[src/rtl/trig_lut_sequencer_pkg.sv]
`default_nettype none
// ============================================================================
//  Module      : trig_lut_sequencer_pkg
//  Description : Shared encodings and constants for the trig LUT sequencer.
//                This covers the function select codes, the FSM state codes,
//                the angle landmarks and the IEEE-754 infinity patterns.
//  Revision    : 1.0 - initial release
// ============================================================================
package trig_lut_sequencer_pkg;

    // Function select encodings
    localparam logic [1:0] FN_SIN  = 2'd0;
    localparam logic [1:0] FN_COS  = 2'd1;
    localparam logic [1:0] FN_TAN  = 2'd2;
    localparam logic [1:0] FN_RSVD = 2'd3;

    // Sequencer FSM state encodings
    localparam logic [2:0] ST_IDLE   = 3'd0;
    localparam logic [2:0] ST_REDUCE = 3'd1;
    localparam logic [2:0] ST_FOLD   = 3'd2;
    localparam logic [2:0] ST_ISSUE  = 3'd3;
    localparam logic [2:0] ST_WAIT   = 3'd4;
    localparam logic [2:0] ST_RESP   = 3'd5;

    // Angle landmarks in degrees
    localparam logic [8:0] DEG_90  = 9'd90;
    localparam logic [8:0] DEG_180 = 9'd180;
    localparam logic [8:0] DEG_270 = 9'd270;
    localparam logic [8:0] DEG_360 = 9'd360;

    // IEEE-754 double +/- infinity, returned for tan at its poles
    localparam logic [63:0] DBL_POS_INF = 64'h7FF0_0000_0000_0000;
    localparam logic [63:0] DBL_NEG_INF = 64'hFFF0_0000_0000_0000;

    // Returns 1 when the function is negative in the given quadrant.
    function automatic logic quadrant_negative(input logic [1:0] fn, input logic [1:0] q);
        case (fn)
            FN_SIN:  return q[1];
            FN_COS:  return q[1] ^ q[0];
            default: return q[0];
        endcase
    endfunction

endpackage
`default_nettype wire

[src/rtl/trig_lut_sequencer_angle_mod360.sv]
`default_nettype none
// ============================================================================
//  Module      : angle_mod360
//  Description : Restoring modulo-360 reduction. A start pulse loads the
//                angle, and one compare/subtract of 360<<k is done per cycle
//                with k running from DATA_WIDTH-9 down to 0. The step count
//                is fixed and does not depend on the angle value.
//  Revision    : 1.0 - initial release
// ============================================================================
module angle_mod360
    import trig_lut_sequencer_pkg::*;
#(
    parameter int DATA_WIDTH = 32
) (
    input  logic                  clk,
    input  logic                  reset_n,
    input  logic                  start,
    input  logic [DATA_WIDTH-1:0] angle,
    output logic [DATA_WIDTH-1:0] remainder,
    output logic                  done
);

    localparam int STEPS = DATA_WIDTH - 8;
    localparam int KW    = (STEPS > 1) ? $clog2(STEPS) : 1;

    localparam logic [DATA_WIDTH-1:0] c_modulus = DATA_WIDTH'(DEG_360);
    localparam logic [KW-1:0]         c_k_first = KW'(STEPS - 1);

    logic [KW-1:0]         r_k;
    logic                  r_busy;
    logic [DATA_WIDTH-1:0] r_rem;
    logic [DATA_WIDTH-1:0] w_sub;

    // 360 << k cannot overflow because 360 < 2^9 and k <= DATA_WIDTH-9
    assign w_sub     = c_modulus << r_k;
    assign remainder = r_rem;
    // High during the final step, so the caller can advance on the same edge
    assign done      = r_busy && (r_k == '0);

    // Load on start, then perform one conditional subtract per cycle
    always_ff @(posedge clk or negedge reset_n) begin
        if (!reset_n) begin
            r_k    <= '0;
            r_busy <= 1'b0;
            r_rem  <= '0;
        end else if (start) begin
            r_rem  <= angle;
            r_k    <= c_k_first;
            r_busy <= 1'b1;
        end else if (r_busy) begin
            if (r_rem >= w_sub) begin
                r_rem <= r_rem - w_sub;
            end
            if (r_k == '0) begin
                r_busy <= 1'b0;
            end else begin
                r_k <= r_k - 1'b1;
            end
        end
    end

endmodule
`default_nettype wire

[src/rtl/trig_lut_sequencer.sv]
`ifndef DATA_WIDTH
`define DATA_WIDTH 32
`endif
`default_nettype none
// ============================================================================
//  Module      : trig_lut_sequencer
//  Description : Front end for the sin/cos/tan LUTs. It accepts one angle
//                request and reduces the angle mod 360. It then folds the
//                angle into 0..90 and fires one LUT enable. Finally it signs
//                the returned double by quadrant and hands the result back
//                over a valid/ready channel.
//  Revision    : 1.0 - initial release
// ============================================================================
module trig_lut_sequencer
    import trig_lut_sequencer_pkg::*;
#(
    parameter int DATA_WIDTH  = `DATA_WIDTH,
    parameter int LUT_LATENCY = 1
) (
    input  logic                    clk,
    input  logic                    reset_n,
    input  logic                    req_valid,
    output logic                    req_ready,
    input  logic [1:0]              func_sel,
    input  logic [DATA_WIDTH-1:0]   angle_in,
    output logic                    en_sine,
    output logic                    en_cosine,
    output logic                    en_tangent,
    output logic [1:0]              quadrant,
    output logic [DATA_WIDTH-1:0]   lut_angle,
    input  logic [2*DATA_WIDTH-1:0] lut_data,
    output logic                    resp_valid,
    input  logic                    resp_ready,
    output logic [2*DATA_WIDTH-1:0] resp_data,
    output logic                    resp_err
);

    localparam logic [2:0] c_wait_last = 3'(LUT_LATENCY - 1);

    logic [2:0]              r_state;
    logic [1:0]              r_func;
    logic                    r_sign;
    logic [2:0]              r_wait_cnt;

    logic                    w_start;
    logic [DATA_WIDTH-1:0]   w_r;
    logic                    w_done;
    logic [1:0]              w_q;
    logic [DATA_WIDTH-1:0]   w_a;
    logic                    w_neg;
    logic                    w_singular;
    logic [2*DATA_WIDTH-2:0] w_mag;
    logic                    w_unused;

    // Reserved requests never need a reduction, so they do not start one
    assign w_start = (r_state == ST_IDLE) && req_valid && (func_sel != FN_RSVD);

    angle_mod360 #(
        .DATA_WIDTH (DATA_WIDTH)
    ) u_mod360 (
        .clk       (clk),
        .reset_n   (reset_n),
        .start     (w_start),
        .angle     (angle_in),
        .remainder (w_r),
        .done      (w_done)
    );

    // Quadrant, folded angle and pole detection from the reduced angle
    always_comb begin
        w_q = 2'd0;
        w_a = w_r;
        if (w_r < DATA_WIDTH'(DEG_90)) begin
            w_q = 2'd0;
            w_a = w_r;
        end else if (w_r < DATA_WIDTH'(DEG_180)) begin
            w_q = 2'd1;
            w_a = DATA_WIDTH'(DEG_180) - w_r;
        end else if (w_r < DATA_WIDTH'(DEG_270)) begin
            w_q = 2'd2;
            w_a = w_r - DATA_WIDTH'(DEG_180);
        end else begin
            w_q = 2'd3;
            w_a = DATA_WIDTH'(DEG_360) - w_r;
        end
    end

    assign w_neg      = quadrant_negative(r_func, w_q);
    assign w_singular = (r_func == FN_TAN) &&
                        ((w_r == DATA_WIDTH'(DEG_90)) || (w_r == DATA_WIDTH'(DEG_270)));
    // The LUT sign bit is ignored; only its magnitude is used
    assign w_mag      = lut_data[2*DATA_WIDTH-2:0];
    assign w_unused   = lut_data[2*DATA_WIDTH-1];

    // Sequencer FSM with all handshake and LUT outputs registered
    always_ff @(posedge clk or negedge reset_n) begin
        if (!reset_n) begin
            r_state    <= ST_IDLE;
            r_func     <= FN_SIN;
            r_sign     <= 1'b0;
            r_wait_cnt <= 3'd0;
            req_ready  <= 1'b1;
            en_sine    <= 1'b0;
            en_cosine  <= 1'b0;
            en_tangent <= 1'b0;
            quadrant   <= 2'd0;
            lut_angle  <= '0;
            resp_valid <= 1'b0;
            resp_data  <= '0;
            resp_err   <= 1'b0;
        end else begin
            case (r_state)
                ST_IDLE: begin
                    if (req_valid) begin
                        req_ready <= 1'b0;
                        r_func    <= func_sel;
                        if (func_sel == FN_RSVD) begin
                            resp_data  <= '0;
                            resp_err   <= 1'b1;
                            resp_valid <= 1'b1;
                            r_state    <= ST_RESP;
                        end else begin
                            r_state <= ST_REDUCE;
                        end
                    end
                end
                ST_REDUCE: begin
                    if (w_done) begin
                        r_state <= ST_FOLD;
                    end
                end
                ST_FOLD: begin
                    quadrant  <= w_q;
                    lut_angle <= w_a;
                    r_sign    <= w_neg;
                    if (w_singular) begin
                        resp_data  <= (w_r == DATA_WIDTH'(DEG_90)) ?
                                      (2*DATA_WIDTH)'(DBL_POS_INF) :
                                      (2*DATA_WIDTH)'(DBL_NEG_INF);
                        resp_err   <= 1'b1;
                        resp_valid <= 1'b1;
                        r_state    <= ST_RESP;
                    end else begin
                        en_sine    <= (r_func == FN_SIN);
                        en_cosine  <= (r_func == FN_COS);
                        en_tangent <= (r_func == FN_TAN);
                        r_state    <= ST_ISSUE;
                    end
                end
                ST_ISSUE: begin
                    en_sine    <= 1'b0;
                    en_cosine  <= 1'b0;
                    en_tangent <= 1'b0;
                    r_wait_cnt <= 3'd0;
                    r_state    <= ST_WAIT;
                end
                ST_WAIT: begin
                    if (r_wait_cnt == c_wait_last) begin
                        // Suppress negative zero
                        resp_data  <= {r_sign & (|w_mag), w_mag};
                        resp_err   <= 1'b0;
                        resp_valid <= 1'b1;
                        r_state    <= ST_RESP;
                    end else begin
                        r_wait_cnt <= r_wait_cnt + 3'd1;
                    end
                end
                ST_RESP: begin
                    if (resp_ready) begin
                        resp_valid <= 1'b0;
                        req_ready  <= 1'b1;
                        r_state    <= ST_IDLE;
                    end
                end
                default: begin
                    req_ready <= 1'b1;
                    r_state   <= ST_IDLE;
                end
            endcase
        end
    end

endmodule
`default_nettype wire

[config.mk]
export PLATFORM = ihp-sg13g2
export DESIGN_NAME = trig_lut_sequencer
export DESIGN_NICKNAME = d
export VERILOG_FILES = /design/src/rtl/trig_lut_sequencer_pkg.sv /design/src/rtl/trig_lut_sequencer_angle_mod360.sv /design/src/rtl/trig_lut_sequencer.sv
export SDC_FILE = /design/constraint.sdc
export NUM_CORES = 1
export LEC_CHECK = 0
export BUFFER_PORTS_ARGS = -buffer_cell sg13g2_buf_2
export CORE_ASPECT_RATIO = 1.25
export CORE_UTILIZATION = 58
export DETAILED_ROUTE_END_ITERATION = 10
export PLACE_DENSITY = 0.83
export SYNTH_ARGS = -nofsm -noshare
export SYNTH_HDL_FRONTEND = slang
export SYNTH_SLANG_ARGS = --single-unit
[constraint.sdc]
create_clock -name clk -period 3.4 [get_ports clk]
set_clock_uncertainty 0.1 [all_clocks]
set_input_delay 0.51 -clock clk [delete_from_list [all_inputs] [get_ports clk]]
set_output_delay 0.51 -clock clk [all_outputs]
set_load 0.01 [all_outputs]
# == Word-level counts from Yosys, hierarchy flattened ==
# Index checks and enable logic that the tools add are counted.
# totals
reg_bits,151
latchBits,0
ramBits,0
romBits,0
input_bits,102
mem_count,0
# classes
add_sub_neg,6
mul,0
n_div,0
magnitude_cmp,4
eq_ne,20
shifts,1
mux,48
bitwise,3
reduce_logical,26
# ops
operator,n
$mux W64,5
$mux W32,6
$pmux W64 S3,1
$reduce_or A63 Y1,1
$eq A32 B7 Y1 const B,1
$eq A32 B9 Y1 const B,1
$ge A32 B32 Y1,1
$lt A32 B7 Y1 const B,1
$lt A32 B8 Y1 const B,1
$lt A32 B9 Y1 const B,1
$shl A9 B5 Y32 const A,1
$sub A32 B32 Y32,1
$sub A32 B8 Y32 const B,1
$sub A8 B32 Y32 const A,1
$sub A9 B32 Y32 const A,1
$mux W3,7
$pmux W3 S6,1
$mux W1,15
$mux W5,3
$ne A2 B2 Y1 const B,7
$reduce_and A2 Y1,5
$pmux W1 S2,4
$reduce_bool A2 Y1,4
$eq A3 B2 Y1 const B,2
26 further kinds,36

# == Logic depth before layout (Yosys ltp) ==
# Gate-level depths: netlist of the first run.
# depth
depth_word,6
ltp_mapped,22
ltp_nobuf,15

# == By module ==
# A second synthesis of the first run with hierarchy kept.
# unflattened
hier_cells,1238
hier_area_um2,18486.1
# by_module_without_submodules
mod,instances,cells_each,area_each_um2,seq_area_each_um2
trig_lut_sequencer,1,650,11323.5,5535.7
angle_mod360,1,588,7162.6,1861.6

# == Worst setup path after synthesis of the first run ==
# OpenSTA, ideal clock, no wires.
# synth_timing
kind,flip-flop to flip-flop
from,register u_mod360.r_k[2]
to,"register u_mod360.r_rem[4], in the netlist u_mod360.remainder[4]"
t_arrival_ns,2.476
required_ns,3.177
slack_ns,0.701
stages_incl_launch_ff,21
n_path_buf,6
path_cell_list,dfrbpq_1 buf_16 buf_16 nor4_1 a21oi_2 or4_1 a21o_1 and3_1 or3_1 buf_1 a221oi_1 or3_1 a22oi_1 buf_2 o21ai_1 and3_1 buf_4 buf_4 nor2_1 xnor2_1 a21oi_1
# synth_via
elab_chain_len,5
word_cells_on_any_way,8
# synth_rtl
element,line,text
from (decl),trig_lut_sequencer_angle_mod360.sv:29,logic [KW-1:0] r_k;
from (signal assigned),trig_lut_sequencer_angle_mod360.sv:48,r_k <= c_k_first;
from (signal assigned),trig_lut_sequencer_angle_mod360.sv:57,r_k <= r_k - 1'b1;
$shl A9 B5 Y32 *,trig_lut_sequencer_angle_mod360.sv:35,assign w_sub = c_modulus << r_k;
$sub A32 B32 Y32,trig_lut_sequencer_angle_mod360.sv:52,r_rem <= r_rem - w_sub;
$mux W32,trig_lut_sequencer_angle_mod360.sv:51,if (r_rem >= w_sub) begin
$mux W32,trig_lut_sequencer_angle_mod360.sv:50,end else if (r_busy) begin
$mux W32,trig_lut_sequencer_angle_mod360.sv:46,end else if (start) begin
to (signal assigned),trig_lut_sequencer_angle_mod360.sv:47,r_rem <= angle;
to (signal assigned),trig_lut_sequencer_angle_mod360.sv:52,
to (decl),trig_lut_sequencer_angle_mod360.sv:31,logic [DATA_WIDTH-1:0] r_rem;
# Every way passes the cells marked *; elsewhere a longest branch is shown, timed or not. The select of a mux whose other input is x is not followed.
# A chain may end at the register's enable or synchronous reset.

# == Final worst setup path of the first run ==
# layout_timing
from,register u_mod360.r_k[3]
to,"register u_mod360.r_rem[25], in the netlist u_mod360.remainder[25]"
# The elaborated chain is that of the path after synthesis.

==> results of run 1 <==
power breakdown:
part / internal (mW) / switching (mW)
Sequential: 3.60 / 0.449
Clock: 1.40 / 0.625
Combinational: 2.01 / 2.76
worst register-to-register path, delay by kind of cell (launching register included):
kind	cells	stage delay, ns
compound gates	7	1.00
xor+xnor	1	0.10
flops	1	0.29
buf+inv	5	0.72
simple gates	6	0.86
state kept, by name (all words and copies together) (netlist names):
name                flops
en_cosine               1
en_sine                 1
en_tangent              1
lut_angle              32
quadrant                2
r_func                  2
r_sign                  1
r_state                 3
r_wait_cnt              3
req_ready               1
resp_data              64
resp_err                1
resp_valid              1
u_mod360.r_busy         1
u_mod360.r_k            5
u_mod360.remainder     32
worst max path at each step:
| stage | cells after the start | startpoint | to |
|---|---|---|---|
| 5_1_grt | 17 | u_mod360.r_k[1]$_DFFE_PN0P_ | u_mod360.remainder[25]$_DFFE_PN0P_ |
| 2_1_floorplan | 20 | u_mod360.r_k[2]$_DFFE_PN0P_ | u_mod360.remainder[4]$_DFFE_PN0P_ |
| 6_report | 19 | u_mod360.r_k[3]$_DFFE_PN0P_ | u_mod360.remainder[25]$_DFFE_PN0P_ |
| 3_3_place_gp | 17 | u_mod360.r_k[2]$_DFFE_PN0P_ | u_mod360.remainder[25]$_DFFE_PN0P_ |
| 4_1_cts | 17 | u_mod360.r_k[2]$_DFFE_PN0P_ | u_mod360.remainder[25]$_DFFE_PN0P_ |
| 3_5_place_dp | 17 | u_mod360.r_k[2]$_DFFE_PN0P_ | u_mod360.remainder[25]$_DFFE_PN0P_ |
metrics by stage:
stage               cell area (µm²)  hold WS, ns
global route                  21830       0.1556
finish                        21830       0.1776
floorplan                     18390       0.1616
detailed placement            20230       0.1752
CTS                           21780       0.1829
global placement              20230       0.1707
Yosys cell counts, types with 10 or more instances:
cell,number
buf_2,13
and3_1,10
a22oi_1,22
nand2_1,116
nand3_1,86
a21oi_1,106
nand2b_1,30
nor2_1,107
a221oi_1,19
nor2b_1,22
xor2_1,19
nor4_1,25
nor3_1,32
mux2_1,23
nand4_1,10
and2_1,18
buf_1,86
a21o_1,19
dfrbpq_1,151
o21ai_1,164
inv_1,89
xnor2_1,69
kinds of logic after synthesis:
kind of cell    Yosys count  share of synthesized area
buf+inv                 207                    0.08724
flops                   151                     0.4023
mux                      23                    0.02270
compound gates          335                     0.1783
simple gates            500                     0.2400
xor+xnor                 88                    0.06947
timing repair:
item / CTS / global route
resized for setup: 0 / 3
endpoints found under the hold margin: 0 / 0
endpoints found under the setup margin: 0 / 14
setup buffers: 0 / 4
metal layers:
layer | global-route usage | share of wire
Metal4 | 0.005447 | 0.075
Metal2 | 0.3050 | 0.49
Metal5 | 0 | 0.00081
Metal3 | 0.1785 | 0.44
area by class of cell:
| cell class | count | area [µm²] | area share |
|---|---|---|---|
| clock buffers | 49 | 1504 | 0.06891 |
| clock inverters | 9 | 48.99 | 0.002244 |
| inverters | 91 | 499.0 | 0.02286 |
| multi-input cells | 946 | 9402 | 0.4308 |
| flip-flops and latches | 151 | 7397 | 0.3389 |
| repair buffers | 348 | 2976 | 0.1363 |
==> out/qor.yml, run 1 <==
drc: 0
power_density_mw_per_mm2: 497.1
slowest_stage: "dfrbpq_1"
reg2regPathDepth: 19
die-area_mm2: 0.04547
cts.clk_slew.worst_paths_ns: 0.03
slew_headroom: 0.8598
place_congestion: 0.5608
layout_common_cells: "buf_2, o21ai_1, dfrbpq_1"
critPathKind: "reg -> reg"
hp-class: "reg -> reg"
clock_sinks: 151
hp-start: "lut_angle[1]$_DFFE_PN0P_"
violations: "max-fanout violations"
cp_top_family: "compound AO/OA/AOI/OAI gates"
final-hold-violation-count: 0
dp_hpwl_mm: 33.20
path_cells: "buf_1 -> buf_1 -> nor2b_1 -> buf_1 -> nand2_1 -> a22oi_1 -> o21ai_1 -> a221oi_1 -> nor3_1 -> a221oi_1 -> or3_1 -> a22oi_1 -> o21ai_1 -> and3_1 -> buf_8 -> buf_8 -> nand3b_1 -> xnor2_1 -> a21oi_1"
tapCellCount: 0
grt_max_degree: 17
diodes: 0
cts_tree: "built"
nets: 1689
period_minus_slack_ns: 3.178
critPathMaxStageDelay_ns: 0.29
finalWorstSetupSlack_ns: 0.2224
synth_ff_type: "dfrbpq_1"
r2r-end: "u_mod360.remainder[25]$_DFFE_PN0P_"
numPortBuffers: 204
status: "complete, but fails checks"
rows: 52
arrival_ns: 3.31
avgSynthCellArea_um2: 14.10
ctsRootBufferMaster: "buf_8"
rsz0062_at_grt: "no"
syn2layout_area_growth_pct: 18.71
crit_path_max_fanout: 8
vdd_drop_max_mv: 5.697
leakagePower_nw: 741.1
critPathLaunchType: "register"
dp_cells: 1532
layout_commonest_cell: "buf_2"
drt_iter0_drc: 784
via_count: 10316
grt_pass1_wl_mm: 64.30
fp.dieH_um: 234.1
hold_end: "lut_angle[1]$_DFFE_PN0P_"
route.metal3.wl_mm: 18.38
clk_path_buf_depth: 3
synth_area_mm2: 0.01839
ys_seq_area_frac: 0.4023
grt_pass1_vias: 9660
gr-usage-all-layers: 0.1193
fin_tns_setup_ns: 0
ys_warn_count: 1
synth_cell_types: 37
routed_wl_mm: 41.96
synth.area.top_cells: "dfrbpq_1, o21ai_1, xnor2_1, a21oi_1, nand2_1"
nFillCells: 1457
avgViaCountPerCell: 6.472
critPathBufInv: 5
netlist.area_leader.share: 0.4023
coreArea_mm2: 0.03123
max_freq_ghz: 0.3147
ant_nets: 0
p_total_mw: 10.85
worstSetupEndpointType: "register"
start_util: 0.5888
worst_pin_slew_ns: 0.3515
utilization: 0.6989
critical_path_required_ns: 3.53
setup_viol: 0
drive_gt1_frac: 0.1832
r2r_setup_slack_ns: 0.22
cpMostUsedCell: "buf_1"
wl_metal2_mm: 20.38
slew_viol_final: 0
ys_ff_latch: 151
num_io_pins: 206
drv_fanout: 1
yosysTopAreaCell: "dfrbpq_1"
synth_cells: 1304
syn_nets: 1406
wl_metal4_mm: 3.166
clock_latency_ns: 0.38
grt_antenna_before_repair: 0
cts_hold_buf: 0
first_pass_iters: 5
wl_per_cell_um: 26.32
h-tree-depth: 5
holdPathStages: 2
reg2reg_from: "u_mod360.r_k[3]$_DFFE_PN0P_"
grt_overflow: 0
cap_violations: 0
pre_cts_slack_ns: 0.2576
stdcell_count: 1594
die_w_um: 194.3
cts_made_buffers: 49
finalCritPeriodShare: 0.9346
No activity file was read; power rests on OpenSTA's default activity.
==> inputs of run 2 (changes only) <==
--- a/config.mk
+++ b/config.mk
@@ -7,9 +7,10 @@
 export LEC_CHECK = 0
 export BUFFER_PORTS_ARGS = -buffer_cell sg13g2_buf_2
 export CORE_ASPECT_RATIO = 1.25
-export CORE_UTILIZATION = 58
+export CORE_UTILIZATION = 62
 export DETAILED_ROUTE_END_ITERATION = 10
-export PLACE_DENSITY = 0.83
+export PLACE_DENSITY = 0.88
+export SKIP_LAST_GASP = 1
 export SYNTH_ARGS = -nofsm -noshare
 export SYNTH_HDL_FRONTEND = slang
 export SYNTH_SLANG_ARGS = --single-unit
==> constraint.sdc (replaced) <==
create_clock -name clk -period 3.66 [get_ports clk]
set_clock_uncertainty 0.1 [all_clocks]
set_input_delay 0.549 -clock clk [delete_from_list [all_inputs] [get_ports clk]]
set_output_delay 0.549 -clock clk [all_outputs]
set_load 0.01 [all_outputs]
==> out/qor.yml, run 2 (synthesis gave the netlist of run 1 again) <==
diodes: 0
worstSetupEndpointType: "register"
dpl_cell_area_mm2: 0.02012
wl_per_cell_um: 27.39
grt_pass1_wl_mm: 67.32
slew_viol_final: 0
rsz0062_at_grt: "no"
drive_gt1_frac: 0.1770
cts_tree: "built"
die-area_mm2: 0.04301
utilization: 0.7473
holdWs_ns: 0.1795
leakagePower_nw: 621.4
r2r_setup_slack_ns: 0.17
hp-class: "reg -> reg"
top_register: "resp_data"
ant_nets: 0
setup_viol: 0
combPwrFrac: 0.437
h-tree-depth: 5
power_density_mw_per_mm2: 463.0
coreArea_mm2: 0.02903
clock_latency_ns: 0.37
vdd_drop_max_mv: 4.017
clk_path_buf_depth: 3
ctsRootBufferMaster: "buf_8"
critical_path_required_ns: 3.80
worst_pin_slew_ns: 0.3937
grt_max_degree: 17
cts.clk_slew.worst_paths_ns: 0.03
max_freq_ghz: 0.2869
num_io_pins: 206
wl_metal4_mm: 3.816
first_pass_iters: 5
violations: "max-fanout violations"
numPortBuffers: 204
sw_frac_of_total: 0.3597
routed_wl_mm: 43.49
arrival_ns: 3.62
start_util: 0.6334
syn2layout_area_growth_pct: 17.98
via_count: 10523
gr-usage-all-layers: 0.1335
drt_iter0_drc: 965
critPathMaxStageDelay_ns: 0.35
grt_overflow: 0
drv_fanout: 1
fin_tns_setup_ns: 0
crit_path_max_fanout: 8
power_frac_clock: 0.188
layout_commonest_cell: "buf_2"
finalCritPeriodShare: 0.9525
die_w_um: 189.0
avgViaCountPerCell: 6.627
drc: 0
period_minus_slack_ns: 3.486
layout_common_cells: "buf_2, o21ai_1, dfrbpq_1"
dp_hpwl_mm: 32.73
nets: 1683
wl_metal2_mm: 21.07
route.metal3.wl_mm: 18.51
cpMostUsedCell: "buf_1"
largest_register_ffs: 64
seqPwrFrac: 0.375
p_total_mw: 10.04
cts_hold_buf: 0
final-hold-violation-count: 0
final_area_mm2: 0.02169
path_cells: "buf_1 -> nor4_1 -> a221oi_1 -> or4_1 -> a21o_1 -> and3_1 -> or3_1 -> a221oi_1 -> or3_1 -> a22oi_1 -> o21ai_1 -> and3_1 -> buf_1 -> buf_1 -> nor2_1 -> xnor2_1 -> a21oi_1"
slowest_stage: "nor4_1"
slew_headroom: 0.8430
cts_made_buffers: 49
grt_pass1_vias: 9724
cap_violations: 0
switchingPower_mw: 3.612
critPathKind: "reg -> reg"
status: "complete, but fails checks"
fp.dieH_um: 227.5
p_int_mw: 6.430
rows: 50
grt_antenna_before_repair: 0
clock_sinks: 151
tapCellCount: 0
critPathLaunchType: "register"
place_congestion: 0.5802
run 2: metrics by stage:
step                instances  worst slack [ns]
floorplan                1304            0.9608
global placement         1527            0.3876
detailed placement       1527            0.2746
CTS                      1585            0.2312
global route             1588          0.003952
finish                   1588            0.1739
run 2: area by class of cell:
type,instances,area [µm²]
sequential,151,7397
clock buffer,49,1504
inverter,91,499.0
timing repair buffer,342,2858
multi-input combinational,946,9386
clock inverter,9,48.99
fill,1229,7337
run 2: routing by layer:
layer,vias up,share of wire,global-route usage
Metal5,-,0.0022,0
Metal4,15,0.088,0.009523
Metal3,616,0.43,0.1925
Metal2,4777,0.48,0.3521
Metal1,5115,-,-
run 2: what timing repair did:
item | CTS | global route
gates resized for setup | 0 | 0
setup endpoints to repair | 0 | 5
setup buffers | 0 | 3
run 2: path summary, 6_finish.rpt:
path / from / endpoint / cells past startpoint
worst min-delay path: lut_angle[2]$_DFFE_PN0P_ / lut_angle[2]$_DFFE_PN0P_ / 2
min in group asynchronous: reset_n / resp_data[23]$_DFFE_PN0P_ / 2
worst min register to register: lut_angle[2]$_DFFE_PN0P_ / lut_angle[2]$_DFFE_PN0P_ / 2
worst max-delay path: u_mod360.r_k[0]$_DFFE_PN0P_ / u_mod360.remainder[4]$_DFFE_PN0P_ / 17
worst max register to register: u_mod360.r_k[0]$_DFFE_PN0P_ / u_mod360.remainder[4]$_DFFE_PN0P_ / 17
max in group asynchronous: reset_n / resp_data[15]$_DFFE_PN0P_ / 4
run 2: worst max-delay path: cells and delay by family (launching register included):
kind	cells	cell delay, ns
AOI/OAI and AO/OA	6	1.07
xor gates and xnor gates	1	0.11
buffers and inverters	3	0.51
DFF	1	0.21
and+or+nand+nor	7	1.36
run 2: power by group through the flow:
stage          Sequential, mW  Combinational (mW)  Clock (mW)
3_5_place_dp             3.76                4.22           0
6_report                 3.76                4.39        1.89
2_1_floorplan            3.65                3.21           0
5_1_grt                  3.83                4.83        1.97
4_1_cts                  3.76                4.33        1.89
3_3_place_gp             3.73                4.09           0
